<file path="config.mk">
export PLATFORM = ihp-sg13g2
export DESIGN_NAME = miriscv_lsu_flat
export DESIGN_NICKNAME = d
export VERILOG_FILES = /design/src/rtl/miriscv_lsu_if.sv /design/src/rtl/miriscv_lsu.sv /design/src/flat_wrapper.sv
export SDC_FILE = /design/constraint.sdc
export NUM_CORES = 1
export LEC_CHECK = 0
export BUFFER_PORTS_ARGS = -buffer_cell sg13g2_buf_2
export CELL_PAD_IN_SITES_DETAIL_PLACEMENT = 0
export CELL_PAD_IN_SITES_GLOBAL_PLACEMENT = 1
export CORE_MARGIN = 20
export CORE_UTILIZATION = 45
export DETAILED_ROUTE_END_ITERATION = 8
export MAX_ROUTING_LAYER = Metal4
export PLACE_DENSITY_LB_ADDON = 0.1
export SYNTH_ARGS = -nofsm -noshare
export SYNTH_HDL_FRONTEND = slang
export SYNTH_SLANG_ARGS = --single-unit
</file>
<file path="constraint.sdc">
create_clock -name clk -period 8.3 [get_ports clk]
set_input_delay 1.66 -clock clk [delete_from_list [all_inputs] [get_ports clk]]
set_output_delay 1.66 -clock clk [all_outputs]
set_load 0.01 [all_outputs]
</file>
<file path="src/rtl/miriscv_lsu_if.sv">
// Data memory port of the load/store unit: word-aligned req/gnt/rvalid bus.
// Signal names keep the LSU-side _i/_o suffixes of the original flat ports.
interface miriscv_lsu_if;
    logic        data_req_o;
    logic        data_we_o;
    logic [3:0]  data_be_o;
    logic [31:0] data_addr_o;
    logic [31:0] data_wdata_o;
    logic        data_gnt_i;
    logic        data_rvalid_i;
    logic [31:0] data_rdata_i;

    modport master (
        output data_req_o, data_we_o, data_be_o, data_addr_o, data_wdata_o,
        input  data_gnt_i, data_rvalid_i, data_rdata_i
    );

    modport slave (
        input  data_req_o, data_we_o, data_be_o, data_addr_o, data_wdata_o,
        output data_gnt_i, data_rvalid_i, data_rdata_i
    );
endinterface

</file>
<file path="src/rtl/miriscv_lsu.sv">
// Load/store unit: turns a core byte-addressed access into a word-aligned
// memory transaction, stalls the core until completion and extends loads.
module miriscv_lsu #(
    parameter int unsigned MEM_TIMEOUT = 255
) (
    input  logic               clk,
    input  logic               reset,
    input  logic               lsu_req_i,
    input  logic               lsu_we_i,
    input  logic [2:0]         lsu_size_i,
    input  logic [31:0]        lsu_addr_i,
    input  logic [31:0]        lsu_data_i,
    output logic               lsu_stall_req_o,
    output logic [31:0]        lsu_data_o,
    output logic               lsu_misalign_o,
    output logic               lsu_timeout_o,
    miriscv_lsu_if.master      data_if
);

    typedef enum logic [1:0] {IDLE, REQ, RESP, DONE} state_t;

    localparam logic [7:0] CNT_LIMIT = 8'(MEM_TIMEOUT - 1);

    state_t      state_q, state_d;
    logic [7:0]  cnt_q, cnt_d;
    logic [31:0] data_q, data_d;
    logic        timeout_q, timeout_d;
    logic        we_q;
    logic [2:0]  size_q;
    logic [1:0]  off_q;
    logic [31:0] addr_q;
    logic [3:0]  be_q;
    logic [31:0] wdata_q;

    logic        legal;
    logic        capture;
    logic [3:0]  be_new;
    logic [31:0] wdata_new;
    logic [7:0]  rd_byte;
    logic [15:0] rd_half;
    logic [31:0] load_val;

    // Sizes 4/5 are unsigned loads only; a store with those codes is illegal.
    always_comb begin
        legal = 1'b0;
        case (lsu_size_i)
            3'd0:    legal = 1'b1;
            3'd1:    legal = ~lsu_addr_i[0];
            3'd2:    legal = (lsu_addr_i[1:0] == 2'b00);
            3'd4:    legal = ~lsu_we_i;
            3'd5:    legal = ~lsu_we_i & ~lsu_addr_i[0];
            default: legal = 1'b0;
        endcase
    end

    always_comb begin
        be_new    = 4'b1111;
        wdata_new = lsu_data_i;
        case (lsu_size_i[1:0])
            2'b00: begin
                be_new    = 4'b0001 << lsu_addr_i[1:0];
                wdata_new = {4{lsu_data_i[7:0]}};
            end
            2'b01: begin
                be_new    = 4'b0011 << {lsu_addr_i[1], 1'b0};
                wdata_new = {2{lsu_data_i[15:0]}};
            end
            default: begin
                be_new    = 4'b1111;
                wdata_new = lsu_data_i;
            end
        endcase
    end

    always_comb begin
        rd_byte  = 8'(data_if.data_rdata_i >> {off_q, 3'b000});
        rd_half  = 16'(data_if.data_rdata_i >> {off_q[1], 4'b0000});
        load_val = data_if.data_rdata_i;
        case (size_q)
            3'd0:    load_val = {{24{rd_byte[7]}}, rd_byte};
            3'd1:    load_val = {{16{rd_half[15]}}, rd_half};
            3'd4:    load_val = {24'd0, rd_byte};
            3'd5:    load_val = {16'd0, rd_half};
            default: load_val = data_if.data_rdata_i;
        endcase
    end

    // The limit check wins over a same-cycle gnt so REQ+RESP never exceeds MEM_TIMEOUT cycles.
    always_comb begin
        state_d   = state_q;
        cnt_d     = cnt_q;
        data_d    = data_q;
        timeout_d = 1'b0;
        capture   = 1'b0;
        case (state_q)
            IDLE: begin
                if (lsu_req_i && legal) begin
                    state_d = REQ;
                    cnt_d   = '0;
                    capture = 1'b1;
                end
            end
            REQ: begin
                cnt_d = cnt_q + 8'd1;
                if (cnt_q == CNT_LIMIT) begin
                    state_d   = DONE;
                    data_d    = '0;
                    timeout_d = 1'b1;
                end else if (data_if.data_gnt_i) begin
                    state_d = RESP;
                end
            end
            RESP: begin
                cnt_d = cnt_q + 8'd1;
                if (data_if.data_rvalid_i) begin
                    state_d = DONE;
                    data_d  = we_q ? '0 : load_val;
                end else if (cnt_q == CNT_LIMIT) begin
                    state_d   = DONE;
                    data_d    = '0;
                    timeout_d = 1'b1;
                end
            end
            DONE: state_d = IDLE;
            default: state_d = IDLE;
        endcase
    end

    always_ff @(posedge clk or posedge reset) begin
        if (reset) begin
            state_q   <= IDLE;
            cnt_q     <= '0;
            data_q    <= '0;
            timeout_q <= 1'b0;
            we_q      <= 1'b0;
            size_q    <= '0;
            off_q     <= '0;
            addr_q    <= '0;
            be_q      <= '0;
            wdata_q   <= '0;
        end else begin
            state_q   <= state_d;
            cnt_q     <= cnt_d;
            data_q    <= data_d;
            timeout_q <= timeout_d;
            if (capture) begin
                we_q    <= lsu_we_i;
                size_q  <= lsu_size_i;
                off_q   <= lsu_addr_i[1:0];
                addr_q  <= {lsu_addr_i[31:2], 2'b00};
                be_q    <= be_new;
                wdata_q <= wdata_new;
            end
        end
    end

    assign lsu_stall_req_o = ((state_q == IDLE) && lsu_req_i && legal)
                           || (state_q == REQ) || (state_q == RESP);
    assign lsu_misalign_o  = (state_q == IDLE) && lsu_req_i && !legal;
    assign lsu_data_o      = data_q;
    assign lsu_timeout_o   = timeout_q;

    assign data_if.data_req_o   = (state_q == REQ);
    assign data_if.data_we_o    = we_q;
    assign data_if.data_be_o    = be_q;
    assign data_if.data_addr_o  = addr_q;
    assign data_if.data_wdata_o = wdata_q;

endmodule
</file>
<file path="src/flat_wrapper.sv">
// flat-port wrapper written by rule: the top's interface ports become plain ports
module miriscv_lsu_flat 
#(
    parameter int unsigned MEM_TIMEOUT = 255
)
  (clk, reset, lsu_req_i, lsu_we_i, lsu_size_i, lsu_addr_i, lsu_data_i, lsu_stall_req_o, lsu_data_o, lsu_misalign_o, lsu_timeout_o, data_if_data_req_o, data_if_data_we_o, data_if_data_be_o, data_if_data_addr_o, data_if_data_wdata_o, data_if_data_gnt_i, data_if_data_rvalid_i, data_if_data_rdata_i);
  miriscv_lsu_if data_if_i ();
  input  logic clk;
  input  logic reset;
  input  logic lsu_req_i;
  input  logic lsu_we_i;
  input  logic [2:0] lsu_size_i;
  input  logic [31:0] lsu_addr_i;
  input  logic [31:0] lsu_data_i;
  output logic lsu_stall_req_o;
  output logic [31:0] lsu_data_o;
  output logic lsu_misalign_o;
  output logic lsu_timeout_o;
  output wire logic [$bits(data_if_i.data_req_o)-1:0] data_if_data_req_o;
  output wire logic [$bits(data_if_i.data_we_o)-1:0] data_if_data_we_o;
  output wire logic [$bits(data_if_i.data_be_o)-1:0] data_if_data_be_o;
  output wire logic [$bits(data_if_i.data_addr_o)-1:0] data_if_data_addr_o;
  output wire logic [$bits(data_if_i.data_wdata_o)-1:0] data_if_data_wdata_o;
  input wire logic [$bits(data_if_i.data_gnt_i)-1:0] data_if_data_gnt_i;
  input wire logic [$bits(data_if_i.data_rvalid_i)-1:0] data_if_data_rvalid_i;
  input wire logic [$bits(data_if_i.data_rdata_i)-1:0] data_if_data_rdata_i;
  assign data_if_data_req_o = data_if_i.data_req_o;
  assign data_if_data_we_o = data_if_i.data_we_o;
  assign data_if_data_be_o = data_if_i.data_be_o;
  assign data_if_data_addr_o = data_if_i.data_addr_o;
  assign data_if_data_wdata_o = data_if_i.data_wdata_o;
  assign data_if_i.data_gnt_i = data_if_data_gnt_i;
  assign data_if_i.data_rvalid_i = data_if_data_rvalid_i;
  assign data_if_i.data_rdata_i = data_if_data_rdata_i;
  miriscv_lsu #(.MEM_TIMEOUT(MEM_TIMEOUT)) u_core (.clk(clk), .reset(reset), .lsu_req_i(lsu_req_i), .lsu_we_i(lsu_we_i), .lsu_size_i(lsu_size_i), .lsu_addr_i(lsu_addr_i), .lsu_data_i(lsu_data_i), .lsu_stall_req_o(lsu_stall_req_o), .lsu_data_o(lsu_data_o), .lsu_misalign_o(lsu_misalign_o), .lsu_timeout_o(lsu_timeout_o), .data_if(data_if_i));
endmodule
</file>
Yosys cells after proc, flatten, opt, wreduce, memory -nomap -nowiden
Index checks and enable logic that the tools add are counted.
Widths: inputs -> output; s select.
{"block": "classes", "addsub": 1, "n_eq_ne": 15, "shifts": 4, "muxes": 21, "n_bitwise": 3, "reduce_logical": 17}
{"op": "$pmux 32 s2", "count": 2}
{"op": "$pmux 32 s4", "count": 1}
{"op": "$mux 32", "count": 3}
{"op": "$shr 32x5->16", "count": 1}
{"op": "$shr 32x5->8", "count": 1}
{"op": "$pmux 8 s2", "count": 1}
{"op": "$eq 3x3->1 const B", "count": 4}
{"op": "$mux 2", "count": 5}
{"op": "$add 8x1->8 const B", "count": 1}
{"op": "$eq 8x8->1 const B", "count": 1}
{"op": "$mux 8", "count": 1}
{"op": "$pmux 2 s4", "count": 1}
{"op": "$pmux 4 s2", "count": 1}
{"op": "$eq 3x1->1 const B", "count": 2}
{"op": "$logic_not 2->1", "count": 3}
{"op": "$logic_not 3->1", "count": 2}
{"op": "$pmux 1 s5", "count": 1}
{"op": "$eq 2x1->1 const B", "count": 2}
{"op": "$eq 2x2->1 const B", "count": 2}
{"op": "$logic_and 1x1->1", "count": 4}
{"op": "$mux 1", "count": 4}
{"op": "$reduce_bool 2->1", "count": 2}
{"op": "$shl 1x2->4 const A", "count": 1}
{"op": "$shl 2x2->4 const A", "count": 1}
{"op": "12 further kinds", "count": 14}
{"block": "word_totals", "register_bits": 115, "output_inout_bits": 105}

Longest topological paths before layout
Gate-level depths: netlist of run 1.
{"block": "logic_depth", "depth_word": 6, "ltp_mapped": 8}

Worst setup path before layout of run 1
OpenSTA, ideal clock, no wires.
{"block": "synth_timing", "kind": "input port to output port", "start": "in lsu_size_i[1]", "end": "out lsu_stall_req_o", "t_arrival_ns": 2.220, "t_required_ns": 6.640, "setup_slack_ns": 4.420, "stages": 4, "n_path_buf": 1, "cell_sequence": "buf_2 > a221oi_1 > o21ai_1 > a21oi_2"}
{"block": "synth_between", "elab_chain_len": 5, "word_cells_on_any_way": 9, "classes_between": "4 x eq/ne; 1 x mux; 4 x reduce/logical"}
{"item": "start: declaration", "line_no": "flat_wrapper.sv:12", "text": "input logic [2:0] lsu_size_i;"}
{"item": "$eq 3x3->1, or another cell as far along", "line_no": "miriscv_lsu.sv:46", "text": "case (lsu_size_i)"}
{"item": "$pmux 1 s5 *", "line_no": "miriscv_lsu.sv:46"}
{"item": "$logic_and 1x1->1 *", "line_no": "miriscv_lsu.sv:157", "text": "assign lsu_stall_req_o = ((state_q == IDLE) && lsu_req_i && legal)"}
{"item": "$logic_or 1x1->1 * (2 in series)", "line_no": "miriscv_lsu.sv:158", "text": "|| (state_q == REQ) || (state_q == RESP);"}
{"item": "end: declaration", "line_no": "flat_wrapper.sv:15", "text": "output logic lsu_stall_req_o;"}
Every way passes the cells marked *; elsewhere a longest branch is shown, timed or not.

Final worst setup path of run 1
{"block": "layout_timing", "start": "in lsu_addr_i[0]", "end": "out lsu_stall_req_o"}
{"block": "layout_between", "elab_chain_len": 6, "word_cells_on_any_way": 7, "classes_between": "1 x mux; 2 x bitwise; 4 x reduce/logical"}
{"item": "start: declaration", "line_no": "flat_wrapper.sv:13", "text": "input logic [31:0] lsu_addr_i;"}
{"item": "$not 1->1", "line_no": "miriscv_lsu.sv:48, miriscv_lsu.sv:51"}
{"item": "$and 1x1->1", "line_no": "miriscv_lsu.sv:51", "text": "3'd5: legal = ~lsu_we_i & ~lsu_addr_i[0];"}
{"item": "$pmux 1 s5 *", "line_no": "miriscv_lsu.sv:46"}
{"item": "$logic_and 1x1->1 *", "line_no": "miriscv_lsu.sv:157"}
{"item": "$logic_or 1x1->1 * (2 in series)", "line_no": "miriscv_lsu.sv:158"}
Marks and branches as above.

==> results.cfg, run 1 <==
[drt]
firstDrtPassIters = 4
vias = 4815
wl_per_cell_um = 30.9
drc = 0
wl_um = 25000
antenna_left = 0
vias_per_cell = 5.94
drt-initial-drc-count = 242

[synth]
synth.most_common_cell = dfrbpq_1
ys_warn_count = 1
ys.flop_type = dfrbpq_1
yosysTopAreaCell = dfrbpq_1
seq_area_frac_synth_pct = 53.5
synth_common_cells = 115 x dfrbpq_1, 96 x mux2_1, 43 x o21ai_1, 34 x a221oi_1, 29 x buf_1
synth_area_mm2 = 0.0105
synth_cell_types = 32
synth_seq_cells = 115
synth_cells = 524
ys_top_cells_by_area = dfrbpq_1 54%, mux2_1 17%, a221oi_1 4.7%, o21ai_1 3.7%, nand3_1 2.2%
synth_top_cell_area_share_pct = 53.5
avgSynthCellArea_um2 = 20.1

[outcome]
violations = fanout limit
status = finished with violations

[power]
p_switching_uw = 663
netSwitchingFraction_pct = 24.6
ir_drop_mv = 2.91
power_frac_comb_pct = 25.3
p_per_area_mw_per_mm2 = 193
p_seq_share_pct = 45.0
intPower_mw = 2.03
pwr-share-clk_pct = 29.7
p_leak_nw = 641

[sta]
finClkSkew_ns = 0.00451
fin_crit_sh_pct = 48.8
slew_headroom_pct = 76.9
worst_slew_pin_slew_ns = 0.580
hold_viol = 0
drv_slew = 0
fin_crit_ns = 4.05
grt_setup_unrepaired = false
setup-tns-final_ns = 0
setup_viol = 0
drv_fanout = 1
max_freq_mhz = 247

[floorplan]
die_x_um = 193
die_h_um = 193
initial_utilization_pct = 46.8
row_count = 39
fp.coreArea_mm2 = 0.0225
pin_count = 210
taps = 0
dieArea_mm2 = 0.0372

[setup_path]
crit_path_top_delay_cell = nor4_1
crit_chain = buf_2 -> nor4_1 -> o21ai_1 -> a21oi_2 -> buf_2
crit_path_end_kind = output pin
cpPeakStageDelay_ns = 0.28
critPathRequiredTime_ns = 6.64
critPathMostFrequentCell = buf_2
cp_num_buf_inv = 2
critPathKind = in -> out
cp_max_fo = 5
arrival_ns = 2.39
path_delay_family = simple AND/OR/NAND/NOR gates
start_kind = primary input

[clock_network]
cts_tree = built
clock_path_buffers = 3
cts_buffers = 49
path_clk_slew_ns = 0.02
root_buffer = buf_8
htreeDepth = 5
clk_latency_ns = 0.37
clock-sinks = 115
hold_buffers = 0
postCtsSetupBuffers = 0
cts_resized = 0

[global_route]
grt_start_max_net_pins = 17
antenna_found_initial = 0
grt_pass1_vias = 5331
grt_pass1_wl_um = 37800
grt_overflow = 0
track_usage_pct = 12.6

[placed_design]
gp_congestion = 0.767
dp_cells = 749
portBuffers = 207
dpl.hpwl_um = 20300

[flow_run]
cap_violations = 0

[finish]
fill_cells = 1157
areaGrowthSynthToFinish_pct = 32.5
drive_gt1_share_pct = 31.9
final_cells = 811
final_nets = 905
diodes = 0

[hold_path]
min_path_type = reg -> reg
[state kept, by name, summed over array words and instances, names as in the netlist, 2 cells and up]
register	count
u_core.size_q	3
u_core.data_if.data_be_o	4
u_core.data_if.data_addr_o	30
u_core.cnt_q	8
u_core.state_q	2
u_core.lsu_data_o	32
u_core.data_if.data_wdata_o	32
u_core.off_q	2
[routing by layer]
metal	track usage, %	vias to the layer above	wire length (um)
Metal1	-	2545	-
Metal4	0.157	0	204
Metal3	15.0	42	11700
Metal5	-	-	0
Metal2	21.8	2228	13100
[layout by cell type, fill, tap and decap left out, types with 2 or more instances in the layout]
master    Yosys  final
nor2b_1      21     21
nor4_1        2      2
inv_1        15     28
nand3b_1      3      3
o21ai_1      43     43
mux2_1       96     96
nor3_1        2      2
a21o_1       11     11
or2_1         2      2
buf_8         8     33
nand2_1      19     19
nor2_1       10     10
a221oi_1     34     34
and3_1        7      7
dfrbpq_1    115    115
a22oi_1       5      5
nand4_1       3      3
tielo         1      2
buf_2        12    207
a21oi_1      23     23
and4_1        2      2
buf_16        0     16
nand2b_1      4      4
buf_1        29     68
and2_1       23     23
nand3_1      26     26
[metrics by stage]
step,hold WS [ns],worst slack [ns],area (um2),power [mW],util (%)
2_1_floorplan,0.293,4.42,10500,1.61,-
3_3_place_gp,0.277,4.25,12400,1.89,55.0
3_5_place_dp,0.282,4.25,12400,1.91,55.0
4_1_cts,0.288,4.24,13900,2.71,62.0
5_1_grt,0.304,4.15,13900,2.83,62.0
6_report,0.285,4.25,13900,2.69,62.0
[worst reg2reg max path, stage by stage, from the launching register on]
cell and delay (ns):
dfrbpq_1 0.23, nor2_1 0.15, nand2_1 0.10, nor2_1 0.18, buf_1 0.22, buf_1 0.21
buf_1 0.21, buf_1 0.25, mux2_1 0.21
[area by class of cell]
cell class | count | area (um2) | share of cell area [%]
Clock buffer | 49 | 1500 | 10.8
Inverter | 15 | 81.6 | 0.586
Sequential cell | 115 | 5630 | 40.4
Timing Repair Buffer | 275 | 2370 | 17.0
Tie cell | 2 | 14.5 | 0.104
Clock inverter | 13 | 70.8 | 0.507
Multi-Input combinational cell | 342 | 4270 | 30.6
[path summary, 6_finish.rpt]
kind | from | end | slack (ns) | depth (start not counted)
setup / recovery | lsu_addr_i[0] | lsu_stall_req_o | 4.25 | 5
hold / removal | u_core.lsu_data_o[27] | u_core.lsu_data_o[27] | 0.29 | 2
setup reg to reg | u_core.state_q[1] | u_core.data_if.data_addr_o[8] | 6.41 | 8
hold reg to reg | u_core.lsu_data_o[27] | u_core.lsu_data_o[27] | 0.29 | 2
max in group asynchronous | reset | u_core.cnt_q[7] | 5.47 | 7
min in group asynchronous | reset | u_core.data_if.data_addr_o[31] | 1.62 | 2
[logic make-up (layout without fill, tap and decap cells)]
family	count (synthesis)	in the layout	share of synthesized area, %
compound gates	117	117	12.4
xor+xnor	2	2	0.276
buf+inv	66	352	5.88
flops	115	115	53.5
mux	97	97	16.9
other cells	1	2	0.0689
simple gates	126	126	11.0
[power by group through the flow]
stage          clock, mW  combinational [mW]  sequential [mW]
6_report           0.799               0.682             1.21
5_1_grt            0.837               0.751             1.24
4_1_cts            0.804               0.692             1.22
3_5_place_dp           0               0.693             1.22
3_3_place_gp           0               0.676             1.22
2_1_floorplan          0               0.375             1.24
(Power assumes the default switching activity.)
==> run 2, diff against run 1 <==
--- a/config.mk
+++ b/config.mk
@@ -5,11 +5,12 @@
 export SDC_FILE = /design/constraint.sdc
 export NUM_CORES = 1
 export LEC_CHECK = 0
+export ABC_AREA = 1
 export BUFFER_PORTS_ARGS = -buffer_cell sg13g2_buf_2
 export CELL_PAD_IN_SITES_DETAIL_PLACEMENT = 0
 export CELL_PAD_IN_SITES_GLOBAL_PLACEMENT = 1
 export CORE_MARGIN = 20
-export CORE_UTILIZATION = 45
+export CORE_UTILIZATION = 36
 export DETAILED_ROUTE_END_ITERATION = 8
 export MAX_ROUTING_LAYER = Metal4
 export PLACE_DENSITY_LB_ADDON = 0.1
==> constraint.sdc (replaced) <==
create_clock -name clk -period 3.5 [get_ports clk]
set_input_delay 0.7 -clock clk [delete_from_list [all_inputs] [get_ports clk]]
set_output_delay 0.7 -clock clk [all_outputs]
set_load 0.01 [all_outputs]
==> run 2 against run 1 <==
Compared with the run above: the flow still finishes with violations (fanout limit); combinational power up 130%; hold slack barely moved; global-route usage decreased by 1.2 points; final cell count up 24%; setup slack lost 2.9 ns; sequential share of layout area decreased by 0.73 points; total power grew 130%; synthesized cell count increased by 34%; critical path type unchanged; largest power group unchanged.
==> results.cfg, run 2 <==
[finish]
final_cell_mix = 207 x buf_2, 192 x nand2_1, 115 x dfrbpq_1
areaGrowthSynthToFinish_pct = 32.3
diodes = 0
layout_commonest_cell = buf_2
drive_gt1_share_pct = 30.3
final_cell_area_mm2 = 0.0142
final_nets = 1100

[drt]
vias = 5563
top_layer_used = Metal4
vias_per_cell = 5.53
antenna_left = 0
wl_metal4_um = 373
wl_per_cell_um = 27.5
firstDrtPassIters = 4
metal2Wirelength_um = 14300
wl_um = 27700
drt-initial-drc-count = 216
drc = 0
wl_metal3_um = 13000

[clock_network]
cts_resized = 0
path_clk_slew_ns = 0.02
clk_latency_ns = 0.37
htreeDepth = 5
hold_buffers = 0
cts_buffers = 49
clock_path_buffers = 3
root_buffer = buf_8
cts_tree = built
clock-sinks = 115
postCtsSetupBuffers = 0

[sta]
fin_crit_ns = 2.20
setup-tns-final_ns = 0
fin_hold_ws_ns = 0.285
max_freq_mhz = 455
setup_viol = 0
hold_viol = 0
fin_crit_sh_pct = 62.8
drv_fanout = 1
worst_slew_pin_slew_ns = 0.417
finClkSkew_ns = 0.00480
drv_slew = 0
grt_setup_unrepaired = false
slew_headroom_pct = 83.4

[setup_path]
timing.rr.start = u_core.state_q[1]
crit_path_top_delay_cell = buf_1
critPathMostFrequentCell = buf_2
critPathKind = in -> out
path_delay_family = simple AND/OR/NAND/NOR gates
start_kind = primary input
cp_num_buf_inv = 3
arrival_ns = 1.50
crit_path_end_kind = output pin
cp_max_fo = 6
cp-startpoint = lsu_size_i[1]
cpPeakStageDelay_ns = 0.16
crit_chain = buf_2 -> buf_1 -> nor3_1 -> nor2_2 -> and2_1 -> nor2b_1 -> buf_2
critPathRequiredTime_ns = 2.80

[global_route]
grt_start_max_net_pins = 17
grt_pass1_wl_um = 41900
track_usage_pct = 11.4
antenna_found_initial = 0
grt_pass1_vias = 6059
grt_overflow = 0

[placed_design]
gp_congestion = 0.734
dpl.hpwl_um = 22300
portBuffers = 207
dpl-instance-area_mm2 = 0.0126

[floorplan]
row_count = 44
fp.coreArea_mm2 = 0.0287
pin_count = 210
die_x_um = 213
die_h_um = 213
initial_utilization_pct = 37.4
taps = 0
dieArea_mm2 = 0.0452

[hold_path]
min_from = u_core.data_if.data_addr_o[26]
min_path_type = reg -> reg

[synth]
synth_cells = 701
synth_area_mm2 = 0.0107
synth_common_cells = 192 x nand2_1, 115 x dfrbpq_1, 103 x o21ai_1, 72 x inv_1, 55 x nand3_1
ys_top_cells_by_area = dfrbpq_1 52%, nand2_1 13%, o21ai_1 8.7%, nand3_1 4.6%, inv_1 3.7%
ys_warn_count = 1
yosysTopAreaCell = dfrbpq_1
ys.flop_type = dfrbpq_1
synth_seq_cells = 115
synth.most_common_cell = nand2_1
synth_cell_types = 29
synth_top_cell_area_share_pct = 52.5
seq_area_frac_synth_pct = 52.5
avgSynthCellArea_um2 = 15.3

[power]
p_leak_nw = 993
ir_drop_mv = 22.7
p_per_area_mw_per_mm2 = 443

[outcome]
violations = fanout limit
status = finished with violations

[flow_run]
cap_violations = 0
## run 2: worst paths after layout
kind	end	slack [ns]	cells after the start
max in group asynchronous	u_core.data_if.data_addr_o[11]	1.92	6
max	lsu_misalign_o	1.30	7
min	u_core.data_if.data_addr_o[26]	0.29	2
max reg2reg	u_core.lsu_data_o[3]	1.89	8
min in group asynchronous	u_core.data_if.data_be_o[1]	0.70	2
min reg2reg	u_core.data_if.data_addr_o[26]	0.29	2
## run 2: layer usage
layer | up-vias | GRT usage (%)
Metal5 | - | -
Metal4 | 0 | 0
Metal3 | 72 | 13.8
Metal2 | 2542 | 19.7
Metal1 | 2949 | -
## run 2: layout make-up
cell class,instances,area [um2]
fill,1734,14500
sequential,115,5630
multi-input combinational,466,4100
timing repair buffer,284,2440
clock buffer,49,1500
inverter,77,439
clock inverter,13,70.8
tie,2,14.5
## run 2: through the flow
| step | worst slack (ns) | utilization [%] | power [mW] | instances |
|---|---|---|---|---|
| floorplan | 0.620 | - | 3.74 | 702 |
| global placement | 1.21 | 44.0 | 4.39 | 944 |
| detailed placement | 1.16 | 44.0 | 4.42 | 944 |
| CTS | 1.30 | 49.5 | 6.34 | 1006 |
| global route | 1.22 | 49.5 | 6.63 | 1006 |
| finish | 1.30 | 49.5 | 6.29 | 1006 |
## run 2: kinds of logic (layout without fill, tap and decap cells)
family / count (synthesis) / in the layout / share of synthesized area [%]
compound gates: 137 / 137 / 12.1
xor+xnor: 2 / 2 / 0.271
buf+inv: 119 / 423 / 9.23
flops: 115 / 115 / 52.5
mux: 8 / 8 / 1.35
other cells: 1 / 2 / 0.0676
simple gates: 319 / 319 / 24.5
## run 2: report_power, final
group	switching, mW	total, mW	internal (mW)
Clock	0.536	1.90	1.36
Combinational	0.897	1.56	0.660
Sequential	0.233	2.83	2.60
## run 2: worst min-delay path: cells and delay by family, from the launching register on
family,cells,cell delay (ns)
DFF,1,0.17
and+or+nand+nor,1,0.04
AOI/OAI and AO/OA,1,0.04
==> run 3, diff against run 2 <==
--- a/config.mk
+++ b/config.mk
@@ -10,7 +10,7 @@
 export CELL_PAD_IN_SITES_DETAIL_PLACEMENT = 0
 export CELL_PAD_IN_SITES_GLOBAL_PLACEMENT = 1
 export CORE_MARGIN = 20
-export CORE_UTILIZATION = 36
+export CORE_UTILIZATION = 40
 export DETAILED_ROUTE_END_ITERATION = 8
 export MAX_ROUTING_LAYER = Metal4
 export PLACE_DENSITY_LB_ADDON = 0.1
==> constraint.sdc (replaced) <==
create_clock -name clk -period 2.3 [get_ports clk]
set_input_delay 0.46 -clock clk [delete_from_list [all_inputs] [get_ports clk]]
set_output_delay 0.46 -clock clk [all_outputs]
set_load 0.01 [all_outputs]
==> run 3 against run 2 <==
Compared with the run above: the run still ends with fanout limit unresolved; largest power group unchanged; first-iteration DRC count increased by 7.4%; clock power up 51%; sequential cell count stayed put; setup slack worse by 0.65 ns; sequential share of layout area about the same.
==> results.cfg, run 3 (synthesis gave the netlist of run 2 again) <==
[outcome]
status = finished with violations
violations = fanout limit

[power]
netSwitchingFraction_pct = 26.2
p_seq_share_pct = 45.2
p_leak_nw = 824
pwr-share-clk_pct = 30.0
intPower_mw = 7.04
p_total_mw = 9.54
p_per_area_mw_per_mm2 = 671
power_frac_comb_pct = 24.7
p_switching_mw = 2.50
ir_drop_mv = 15.7

[sta]
drv_slew = 0
fin_crit_ns = 1.65
setup-tns-final_ns = 0
worst_slew_pin_slew_ns = 0.388
fin_hold_ws_ns = 0.270
grt_setup_unrepaired = false
fin_crit_sh_pct = 71.7
setup_viol = 0
max_freq_mhz = 607
drv_fanout = 1
slew_headroom_pct = 84.5
finClkSkew_ns = 0.00478
hold_viol = 0

[setup_path]
r2r_cells = 9
crit_path_end_kind = output pin
start_kind = primary input
critPathRequiredTime_ns = 1.84
r2r-end = u_core.lsu_data_o[27]
r2r_slack_ns = 0.87
timing.rr.start = u_core.state_q[0]
cp_max_fo = 4
arrival_ns = 1.19
critPathKind = in -> out

[clock_network]
htreeDepth = 5
clock-sinks = 115
hold_buffers = 0
postCtsSetupBuffers = 0
clk_latency_ns = 0.36
cts_buffers = 49
cts_resized = 0
root_buffer = buf_8
cts_tree = built
path_clk_slew_ns = 0.02
clock_path_buffers = 3

[finish]
final_cell_area_mm2 = 0.0142
final_cells = 1005
areaGrowthSynthToFinish_pct = 32.3
diodes = 0
regArea_mm2 = 0.00563
multi_input_area_mm2 = 0.00410
final_cell_mix = 211 x buf_2, 192 x nand2_1, 115 x dfrbpq_1
fill_cells = 1507
final_nets = 1099
layout_commonest_cell = buf_2
drive_gt1_share_pct = 30.8

[global_route]
top_usage_layer = Metal2
grt_pass1_wl_um = 40600
grt_overflow = 0
grt_start_max_net_pins = 17
grt.metal3_usage_pct = 14.2
antenna_found_initial = 0
use_metal4_pct = 0.212
track_usage_pct = 12.0
grt_pass1_vias = 5920
grt.metal2_usage_pct = 20.8

[placed_design]
dp_cells = 943
dpl-instance-area_mm2 = 0.0126
gp_congestion = 0.755
dpl.hpwl_um = 22100
portBuffers = 207

[drt]
metal2Wirelength_um = 13900
wl_per_cell_um = 26.7
antenna_left = 0
wl_metal4_um = 614
firstDrtPassIters = 4
wl_metal3_um = 12300
vias = 5553
vias_per_cell = 5.53
drc = 0
drt-initial-drc-count = 232
wl_um = 26900

[flow_run]
cap_violations = 0

[hold_path]
whs_path_depth = 3
whs_endpoint = u_core.data_if.data_addr_o[25]
min_from = lsu_addr_i[25]
min_path_type = in -> reg

[floorplan]
initial_utilization_pct = 41.4
die_x_um = 204
dieArea_mm2 = 0.0415
die_h_um = 204
taps = 0
pin_count = 210
fp.coreArea_mm2 = 0.0259
row_count = 42
## run 3: cell count changes in the layout (fill, tap and decap cells not counted)
cell   change
inv_1      -1
inv_2      +1
buf_2      +4
buf_1      -5
## run 3: critical path: stages
cell	delay, ns
buf_2	0.07
inv_1	0.07
nand3_1	0.11
nand2_1	0.09
nand4_1	0.22
nand2_1	0.07
buf_2	0.09
## run 3: metal layers
| metal | share of wire [%] | vias up |
|---|---|---|
| Metal2 | 52 | 2504 |
| Metal4 | 2.3 | 0 |
| Metal3 | 46 | 99 |
| Metal5 | 0 | - |
| Metal1 | - | 2950 |
## run 3: how the worst max path moves through the flow
stage                        startpoint                         endpoint  slack [ns]  cells after the start
final                     lsu_addr_i[1]                  lsu_stall_req_o        0.65                      7
after global routing      lsu_addr_i[1]                  lsu_stall_req_o        0.54                      7
after CTS                 lsu_addr_i[1]                  lsu_stall_req_o        0.63                      7
after detailed placement  lsu_size_i[1]   u_core.data_if.data_addr_o[11]        0.50                     10
after global placement    lsu_size_i[1]  u_core.data_if.data_wdata_o[23]        0.59                     10
after floorplan                   reset                  u_core.cnt_q[0]        0.62                      1
## run 3: layout make-up
class / count / share of cell area (%)
clock inverters: 13 / 0.498
repair buffers: 283 / 17.2
multi-input cells: 466 / 28.9
inverters: 77 / 3.10
flip-flops and latches: 115 / 39.7
clock buffers: 49 / 10.6
tie cells: 2 / 0.102
## run 3: per-stage QoR
step	worst slack [ns]	util, %
after floorplan	0.624	-
after global placement	0.586	48.7
after detailed placement	0.504	48.7
after CTS	0.629	54.8
after global routing	0.538	54.8
final	0.651	54.8
## run 3: power groups by stage
stage | clock [mW] | sequential [mW] | combinational [mW]
global route | 3.01 | 4.39 | 2.64
finish | 2.86 | 4.31 | 2.36
global placement | 0 | 4.32 | 2.34
floorplan | 0 | 4.39 | 1.29
CTS | 2.90 | 4.33 | 2.40
detailed placement | 0 | 4.33 | 2.39
